File: src/rtl/vga_timing_gen.sv
// VGA raster timing generator: 800x525 counters, game-pixel coordinates, and
// sync/blank realignment with the sprite colour returned after PIPE_DELAY cycles.
module vga_timing_gen #(
  parameter int unsigned H_VISIBLE  = 640,
  parameter int unsigned H_FRONT    = 16,
  parameter int unsigned H_SYNC     = 96,
  parameter int unsigned H_BACK     = 48,
  parameter int unsigned V_VISIBLE  = 480,
  parameter int unsigned V_FRONT    = 10,
  parameter int unsigned V_SYNC     = 2,
  parameter int unsigned V_BACK     = 33,
  parameter int unsigned PIPE_DELAY = 1
) (
  input  logic       VGA_CLK,
  input  logic       resetn,
  input  logic [2:0] color,
  output logic [7:0] xvga,
  output logic [6:0] yvga,
  output logic       VGA_HS,
  output logic       VGA_VS,
  output logic       VGA_BLANK_N,
  output logic [7:0] VGA_R,
  output logic [7:0] VGA_G,
  output logic [7:0] VGA_B,
  output logic       frame_tick
);

  localparam int unsigned CW       = 10;
  localparam int unsigned H_TOTAL  = H_VISIBLE + H_FRONT + H_SYNC + H_BACK;
  localparam int unsigned V_TOTAL  = V_VISIBLE + V_FRONT + V_SYNC + V_BACK;
  localparam int unsigned HS_START = H_VISIBLE + H_FRONT;
  localparam int unsigned HS_END   = HS_START + H_SYNC;
  localparam int unsigned VS_START = V_VISIBLE + V_FRONT;
  localparam int unsigned VS_END   = VS_START + V_SYNC;
  localparam logic [7:0]  X_HOLD   = 8'(H_VISIBLE / 4 - 1);
  localparam logic [6:0]  Y_HOLD   = 7'(V_VISIBLE / 4 - 1);

  logic [CW-1:0] hcount, vcount;
  logic [CW-1:0] h_nxt, v_nxt;
  logic          run;
  logic          hs_raw, vs_raw, bl_raw;
  logic [PIPE_DELAY-1:0] hs_d, vs_d, bl_d;

  // Counter advance; held for the first edge after reset release.
  always_comb begin
    h_nxt = hcount;
    v_nxt = vcount;
    if (run) begin
      if (hcount == CW'(H_TOTAL - 1)) begin
        h_nxt = '0;
        v_nxt = (vcount == CW'(V_TOTAL - 1)) ? '0 : vcount + CW'(1);
      end else begin
        h_nxt = hcount + CW'(1);
      end
    end
  end

  always_comb begin
    hs_raw = !((hcount >= CW'(HS_START)) && (hcount < CW'(HS_END)));
    vs_raw = !((vcount >= CW'(VS_START)) && (vcount < CW'(VS_END)));
    bl_raw = (hcount < CW'(H_VISIBLE)) && (vcount < CW'(V_VISIBLE));
  end

  // Counters and the coordinate/tick outputs that track them.
  always_ff @(posedge VGA_CLK or negedge resetn) begin
    if (!resetn) begin
      run        <= 1'b0;
      hcount     <= '0;
      vcount     <= '0;
      xvga       <= '0;
      yvga       <= '0;
      frame_tick <= 1'b0;
    end else begin
      run        <= 1'b1;
      hcount     <= h_nxt;
      vcount     <= v_nxt;
      xvga       <= (h_nxt < CW'(H_VISIBLE)) ? h_nxt[9:2] : X_HOLD;
      yvga       <= (v_nxt < CW'(V_VISIBLE)) ? v_nxt[8:2] : Y_HOLD;
      frame_tick <= run && (h_nxt == '0) && (v_nxt == CW'(V_VISIBLE));
    end
  end

  // Sync/blank delay line matching the sprite_manager colour latency.
  always_ff @(posedge VGA_CLK or negedge resetn) begin
    if (!resetn) begin
      hs_d <= '1;
      vs_d <= '1;
      bl_d <= '0;
    end else begin
      hs_d <= PIPE_DELAY'({hs_d, hs_raw});
      vs_d <= PIPE_DELAY'({vs_d, vs_raw});
      bl_d <= PIPE_DELAY'({bl_d, bl_raw});
    end
  end

  always_ff @(posedge VGA_CLK or negedge resetn) begin
    if (!resetn) begin
      VGA_HS      <= 1'b1;
      VGA_VS      <= 1'b1;
      VGA_BLANK_N <= 1'b0;
      VGA_R       <= '0;
      VGA_G       <= '0;
      VGA_B       <= '0;
    end else begin
      VGA_HS      <= hs_d[PIPE_DELAY-1];
      VGA_VS      <= vs_d[PIPE_DELAY-1];
      VGA_BLANK_N <= bl_d[PIPE_DELAY-1];
      VGA_R       <= bl_d[PIPE_DELAY-1] ? {8{color[2]}} : 8'h00;
      VGA_G       <= bl_d[PIPE_DELAY-1] ? {8{color[1]}} : 8'h00;
      VGA_B       <= bl_d[PIPE_DELAY-1] ? {8{color[0]}} : 8'h00;
    end
  end

endmodule
File: config.mk
export PLATFORM = asap7
export DESIGN_NAME = vga_timing_gen
export DESIGN_NICKNAME = d
export VERILOG_FILES = /design/src/rtl/vga_timing_gen.sv
export SDC_FILE = /design/constraint.sdc
export NUM_CORES = 1
export LEC_CHECK = 0
export BUFFER_PORTS_ARGS = -buffer_cell BUFx2_ASAP7_75t_R
export CAP_MARGIN = 10
export CORE_ASPECT_RATIO = 1.75
export CORE_MARGIN = 0.5
export CORE_UTILIZATION = 40
export CORNER = WC
export CTS_CLUSTER_SIZE = 20
export DETAILED_ROUTE_END_ITERATION = 16
export GPL_TIMING_DRIVEN = 0
export REMOVE_ABC_BUFFERS = 1
export SLEW_MARGIN = 25
export SYNTH_ARGS = -nofsm -noshare
export SYNTH_HDL_FRONTEND = slang
export SYNTH_SLANG_ARGS = --single-unit
export TNS_END_PERCENT = 5
File: constraint.sdc
# times in ps, capacitances in fF
create_clock -name VGA_CLK -period 550 [get_ports VGA_CLK]
set_clock_uncertainty 15 [all_clocks]
set_input_delay 110 -clock VGA_CLK [delete_from_list [all_inputs] [get_ports VGA_CLK]]
set_output_delay 110 -clock VGA_CLK [all_outputs]
set_load 5 [all_outputs]
Yosys cells after proc, flatten, opt, wreduce, memory -nomap -nowiden. Index checks and enable logic that the tools add are counted.

Bits of input ports: 5. Output and inout bits: 43. Register bits: 67. Logic and storage cells: 46.

Eq/ne operators: 3. Magnitude comparators: 8. Add/subtract/negate cells: 2. Reduce and logical (&&, ||, !) cells: 8. Muxes and demuxes: 10.

Operators by type and width (number): $mux 10 (5); $mux 8 (4); $lt 10x10->1 const B (3); $lt 10x9->1 const B (3); $add 10x1->10 const B (2); $eq 10x10->1 const B (2); $eq 10x9->1 const B (1); $ge 10x10->1 const B (1); $ge 10x9->1 const B (1); $logic_not 10->1 (1); $mux 7 (1); $logic_and 1x1->1 (5); $logic_not 1->1 (2).

Longest topological paths before layout. Gate-level depths: netlist of run 1.

Word-level depth: 6. Gate-level depth with buffers: 9. Gate-level depth less buffers: 7.

Worst setup path after synthesis of run 1. Ideal clock, no wire load.

Kind: flip-flop to flip-flop. Start point: register hcount[0]. End point: register yvga[6]. Library setup time: 33.4 ps. Data required time: 501.6 ps. Path buffers: 2. Stages on the path, launching flop included: 9. Arrival time: 508.3 ps. Path slack: -6.7 ps. Cell sequence: DFFASRHQNx1 OR5x1 BUFx3 OR2x2 BUFx6f OR5x1 OR3x1 XOR2x2 OR2x2.

Word-level cells in the longest chain between the ends: 5.

Ends and longest elaborated chain: start, declared (line 38) `logic [CW-1:0] hcount, vcount;`; start signal, assigned (line 75) `hcount <= h_nxt;`; $eq 10x10->1 (*) (line 49) `if (hcount == CW'(H_TOTAL - 1)) begin`; $mux 10 (*) (line 49); $mux 10 (*) (line 48) `if (run) begin`; named net v_nxt[8] (line 39) `logic [CW-1:0] h_nxt, v_nxt;`; $lt 10x9->1 (line 78) `yvga <= (v_nxt < CW'(V_VISIBLE)) ? v_nxt[8:2] : Y_HOLD;`; $mux 7 (*) (line 78); end signal, assigned (line 78); end, declared (line 18) `output logic [6:0] yvga,`.

The timed path passes the listed nets; every way through them passes the cells marked *.

Worst setup path in the final report of run 1.
Start point: register hcount[8]. End point: register frame_tick.

Word-level cells in the longest chain between the ends: 6.

Ends and longest elaborated chain: $add 10x1->10 / $eq 10x10->1 (equally long branches) (line 53, 49); $mux 10 (line 49); $mux 10 (line 48); $logic_not 10->1 (line 79) `frame_tick <= run && (h_nxt == '0) && (v_nxt == CW'(V_VISIBLE));`; $logic_and 1x1->1 (line 79); $logic_and 1x1->1 (*) (line 79); end signal, assigned (line 79); end, declared (line 25) `output logic frame_tick`.

Mark *: on every way between the ends. The rest lies on a longest branch, timed or not.

==> results of run 1 <==
[cell type report]
cell class	instances	area, um^2
Multi-Input combinational cell	96	10.5
Timing Repair Buffer	53	3.88
Fill cell	427	37.9
Tie cell	46	2.01
Inverter	41	1.81
Tap cell	86	2.51
Sequential cell	45	17.1
Clock inverter	2	0.160
Clock buffer	6	0.685
[kinds of logic after synthesis]
family	count (synthesis)	share of synthesized area [%]
buffers and inverters	65	11.7
and+or+nand+nor	69	21.3
other	1	0.140
DFF	45	54.7
xor gates and xnor gates	12	6.17
AOI/OAI and AO/OA	15	5.99
[metrics by stage]
stage          setup slack (ps)  setup TNS [ps]  hold WS [ps]  cell area [um^2]  power [mW]
5_1_grt                    5.06               0          30.1              38.6       0.179
3_3_place_gp              -31.7           -64.5          52.3              37.2       0.127
4_1_cts                   0.889               0          33.0              38.3       0.172
3_5_place_dp              -32.4           -60.3          53.6              37.3       0.127
6_report                   19.4               0          35.4              38.6       0.172
2_1_floorplan            -0.650          -0.650          52.2              31.3       0.116
[worst max-delay path, stage by stage, from the launching register on]
cell and delay [ps]:
DFFASRHQNx1 133, INVx1 40, AND5x1 87, AND5x1 71, OR3x1 34, AND5x1 62, AND5x1 61
[report_power, final]
| group | total [mW] | switching (mW) | internal, mW |
|---|---|---|---|
| sequential | 0.0767 | 0.00720 | 0.0694 |
| clock | 0.0429 | 0.0239 | 0.0190 |
| combinational | 0.0523 | 0.0281 | 0.0239 |
[registers in the layout, indices dropped and copies added (netlist names)]
signal,flops
hcount,10
vs_d,1
bl_d,1
VGA_BLANK_N,1
run,1
VGA_VS,1
frame_tick,1
hs_d,1
VGA_G,1
vcount,10
VGA_HS,1
VGA_R,1
yvga,7
VGA_B,1
xvga,7
[placed cells by master, fill, tap and decap left out]
cell type    synthesis  layout
AND4x1               1       1
DFFASRHQNx1         45      45
INVx3                0       1
AOI22x1              1       1
BUFx4                0       5
XOR2x2               9       9
INVx4                0       1
AND3x1               8       8
AND2x2               9       9
XNOR2x2              3       3
AND5x1               5       5
TIEHIx1              1      46
AOI21x1              1       1
BUFx2               22      52
OR5x1                5       5
OAI21x1              4       4
BUFx3                1       1
OA21x2               2       2
OR2x2               16      15
AO21x1               3       3
OR3x1                7       7
OR4x1                5       5
OA31x2               2       2
NAND2x1              4       4
NOR3x1               3       3
OR2x6                0       1
OA211x2              2       2
INVx2                1       1
INVx1               40      40
BUFx8                0       1
NOR2x1               6       6
[layer usage]
metal	vias to the layer above	share of wire (%)	track usage [%]	wire length (um)
M6	0	0	0	0
M4	27	7.0	2.26	33
M5	0	3.8	3.16	18
M1	750	-	-	-
M2	1015	31	10.7	148
M3	78	58	15.3	274
M7	-	0	0	0
[timing repair]
item / 4_1_cts / 5_1_grt
endpoints found under the setup margin: 7 / 1
setup buffers: 3 / 3
pin swaps: 1 / 0
resized for setup: 0 / 1
[how the worst max path moves through the flow]
stage	startpoint	to	slack, ps	cells past startpoint
floorplan	hcount[0]$_DFF_PN0_	yvga[6]$_DFF_PN0_	-0.6	6
global placement	hcount[0]$_DFF_PN0_	yvga[6]$_DFF_PN0_	-32	6
detailed placement	hcount[0]$_DFF_PN0_	yvga[6]$_DFF_PN0_	-32	6
CTS	run$_DFF_PN0_	yvga[6]$_DFF_PN0_	0.9	6
global route	hcount[8]$_DFF_PN0_	frame_tick$_DFF_PN0_	5	6
finish	hcount[8]$_DFF_PN0_	frame_tick$_DFF_PN0_	19	6
==> qor.yml, run 1 <==
global_routing:
  grt_pass1_wl_um: 779
  grt_usage_pct: 6.51
  grt_pass1_vias: 1749
  grt_max_degree: 46
  grt-ovfl-total: 0
logic_synthesis:
  netlist-cell-type-count: 27
  synthCells: 207
  netlist.area_leader.share_pct: 54.7
  netlist_area_um2: 31.2
  ys_top_cells_by_area: "DFFASRHQNx1 (55%), INVx1 (5.6%), BUFx2 (5.1%), XOR2x2 (4.6%), OR2x2 (4.5%)"
  seq_area_frac_synth_pct: 54.7
  async_flop_share_pct: 100
  yosys.area.top_type: "DFFASRHQNx1"
  ys.flop_type: "DFFASRHQNx1"
  synth_warnings: 1
  yosys-top-cells-count: "DFFASRHQNx1 (45), INVx1 (40), BUFx2 (22)"
  syn_area_per_cell_um2: 0.151
  synth.most_common_cell: "DFFASRHQNx1"
  ys_ff_latch: 45
clock_network:
  htree_levels: 2
  cts_tree: "built"
  insertion_delay_ps: 83
  cts_buffers: 5
  clk_pin_slew_ps: 38
  numClockSinks: 45
  clockBufferDepth: 2
  cts_hold_buf: 0
  root_buffer: "BUFx4"
hold_path:
  hold_depth: 2
  hold_path_class: "in -> reg"
  min_to: "VGA_R[6]$_DFF_PN0_"
  min_from: "color[2]"
floorplan:
  io_pins: 48
  dieArea_um2: 97.3
  initial_utilization_pct: 40.8
  core_area_um2: 76.5
  chipHeight_um: 12.7
  die_w_um: 7.67
  placementRows: 43
place:
  gp_congestion: 0.530
  hpwlAfterDp_um: 368
  io_buffers: 47
  post-place-cells: 361
worst_setup_path:
  reg2regPathDepth: 6
  r2r_start: "hcount[8]$_DFF_PN0_"
  crit_required_ps: 591
  critPathCaptureType: "register"
  worst_r2r_endpoint: "frame_tick$_DFF_PN0_"
  cp.arrival_ps: 571
  path_class: "reg -> reg"
  startpoint_type: "register"
  path_max_fanout: 7
  rrSetupSlack_ps: 19
drt:
  ant_nets: 0
  drc: 0
  drtIter0Drc: 32
  first_pass_iters: 2
  via_per_inst: 4.99
  drt-total-wl_um: 474
  post_drt_wl_per_cell_um: 1.26
  vias: 1870
outcome:
  run_status: "finished, final reports clean"
timing:
  finalCriticalPeriod_ps: 531
  worst_pin_slew_ps: 209
  fmax_mhz: 1880
  post-route-period-util_pct: 96.5
  hold_viol_final: 0
  rsz0062_at_grt: "no"
  relSlewSlack_pct: 34.7
  setup_viol: 0
  report.final.slew_viol_count: 0
cells_and_area:
  drive_above_1_share_pct: 36.3
  fin_nets: 293
  antenna_cells: 0
  area_growth_pct: 23.9
  fin_util_pct: 50.5
  final_cell_count_no_fill: 375
pwr:
  ir_drop_mv: 1.43
  leakagePower_nw: 375
  power-per-cell-area_nw_per_um2: 4450
flow_run:
  max_cap_violations: 0
No activity file was read; power rests on OpenSTA's default activity.
==> run 2: changes to the inputs <==
MAX_ROUTING_LAYER = M5   (was default)
==> qor.yml, run 2 (synthesis results as in run 1) <==
worst_setup_path:
  crit_end: "frame_tick$_DFF_PN0_"
  crit_top_cell: "AND5x1"
  startpoint: "hcount[8]$_DFF_PN0_"
  r2r_start: "hcount[8]$_DFF_PN0_"
  path_class: "reg -> reg"
  path_delay_family: "simple AND/OR/NAND/NOR gates"
  startpoint_type: "register"
  path_max_fanout: 7  # unchanged
  worst_r2r_endpoint: "frame_tick$_DFF_PN0_"
  path_buf_inv: 1  # unchanged
  reg2regPathDepth: 6  # unchanged
  crit_path_top_delay_cell: "DFFASRHQNx1"
  cp_cell_sequence: "INVx1, AND5x1, AND5x1, OR3x1, AND5x1, AND5x1"
  crit_cells: 6  # unchanged
  slowest_delay_ps: 132  # about the same
  critPathCaptureType: "register"
  crit_required_ps: 590  # about the same
  rrSetupSlack_ps: 20  # about the same
  cp.arrival_ps: 571  # about the same
place:
  hpwlAfterDp_um: 368  # unchanged
  pre_cts_ws_ps: -32.5  # -0.0407 ps
  io_buffers: 47  # unchanged
  gp_congestion: 0.546  # +3.1%
global_routing:
  grt_pass1_wl_um: 779  # unchanged
  grt-ovfl-total: 0  # unchanged
  grt_max_degree: 46  # unchanged
  grt_usage_pct: 8.49  # +2.0 points
  grt_pass1_vias: 1748  # -0.057%
hold_path:
  hold_path_class: "in -> reg"
cells_and_area:
  area_growth_pct: 23.9  # unchanged
  top_regs: "hcount: 10 flops, vcount: 10 flops"
  antenna_cells: 0  # unchanged
  fillers: 427  # unchanged
  layout_common_cells: "BUFx2 (52), TIEHIx1 (46), DFFASRHQNx1 (45), INVx1 (40), OR2x2 (15)"
  fin_nets: 293  # unchanged
  drive_above_1_share_pct: 36.3  # unchanged
  regArea_um2: 17.1  # unchanged
  multiInputGateArea_um2: 10.5  # unchanged
  layout_commonest_cell: "BUFx2"
clock_network:
  cts_tree: "built"
  htree_levels: 2  # unchanged
  insertion_delay_ps: 82  # about the same
  cts_buffers: 5  # unchanged
  root_buffer: "BUFx4"
  clk_pin_slew_ps: 38  # about the same
  cts_hold_buf: 0  # unchanged
  clockBufferDepth: 2  # unchanged
  numClockSinks: 45  # unchanged
drt:
  wl_m2_um: 149  # +0.68%
  first_pass_iters: 2  # unchanged
  post_drt_wl_per_cell_um: 1.26  # -0.21%
  drt-total-wl_um: 473  # -0.21%
  via_per_inst: 4.96  # -0.48%
  ant_nets: 0  # unchanged
  wl_m3_um: 274  # unchanged
  dr_wl_m4_um: 30  # -9.1%
  drtIter0Drc: 30  # -6.3%
  vias: 1861  # -0.48%
  drc: 0  # unchanged
floorplan:
  core_area_um2: 76.5  # unchanged
  chipHeight_um: 12.7  # unchanged
  io_pins: 48  # unchanged
  initial_utilization_pct: 40.8  # unchanged
  die_w_um: 7.67  # unchanged
  placementRows: 43  # unchanged
  dieArea_um2: 97.3  # unchanged
timing:
  fin_ws_ps: 19.9  # +0.432 ps
  post-route-period-util_pct: 96.4  # about the same
  whs_ps: 35.7  # +0.293 ps
  hold_viol_final: 0  # unchanged
  finalCriticalPeriod_ps: 530  # -0.432 ps
  worst_pin_slew_ps: 208  # -0.362 ps
  relSlewSlack_pct: 34.8  # +0.11 points
  fmax_mhz: 1890  # about the same
  rsz0062_at_grt: "no"
  setup_viol: 0  # unchanged
  report.final.slew_viol_count: 0  # unchanged
outcome:
  run_status: "finished, final reports clean"
pwr:
  ir_drop_mv: 1.43  # -0.12%
  leakagePower_nw: 375  # unchanged
  power-per-cell-area_nw_per_um2: 4450  # about the same
flow_run:
  max_cap_violations: 0  # unchanged
==> run 2: cell counts in the layout (fill, tap and decap cells not counted) <==
No cell type changed its count.
==> run 2: area by class of cell <==
class	count	share of cell area, %
multi-input combinational	96	27.2
tie	46	5.21
timing repair buffer	53	10.0
sequential	45	44.2
inverter	41	4.68
tap	86	6.49
clock inverter	2	0.415
clock buffer	6	1.77
==> run 2: metal layers <==
layer | up-vias | track usage (%) | share of wire (%)
M7 | - | - | 0
M5 | 0 | 3.20 | 3.8
M2 | 1001 | 10.9 | 32
M6 | 0 | - | 0
M1 | 750 | - | -
M3 | 83 | 15.3 | 58
M4 | 27 | 2.05 | 6.3
==> run 2: where the power goes <==
group,leakage [nW],internal [mW],switching (mW)
sequential,97.5,0.0694,0.00720
clock,14.0,0.0190,0.0238
combinational,263,0.0239,0.0281
==> run 2: stage by stage <==
stage                     cell area, um^2  power (mW)  std cells  setup TNS [ps]  util, %
after floorplan                      31.3       0.116        228          -0.650        -
after global placement               37.2       0.127        361           -64.7     48.7
after detailed placement             37.3       0.127        361           -60.4     48.7
after CTS                            38.3       0.172        372               0     50.1
after global routing                 38.6       0.179        375               0     50.5
final                                38.6       0.172        375               0     50.5
==> run 2: how the worst min path moves through the flow <==
| stage | start | end | slack (ps) | cells past startpoint |
|---|---|---|---|---|
| finish | color[2] | VGA_R[6]$_DFF_PN0_ | 36 | 2 |
| global placement | hs_d$_DFF_PN1_ | VGA_HS$_DFF_PN1_ | 52 | 1 |
| CTS | color[2] | VGA_R[6]$_DFF_PN0_ | 33 | 2 |
| floorplan | resetn | VGA_HS$_DFF_PN1_ | 52 | 0 |
| detailed placement | hs_d$_DFF_PN1_ | VGA_HS$_DFF_PN1_ | 54 | 1 |
| global route | color[2] | VGA_R[6]$_DFF_PN0_ | 30 | 2 |
==> run 2: timing repair <==
item | 4_1_cts | 5_1_grt
setup buffers | 3 | 3
pin swaps | 1 | 0
cloned | 0 | 0
gates resized for setup | 0 | 1
setup endpoints to repair | 7 | 1
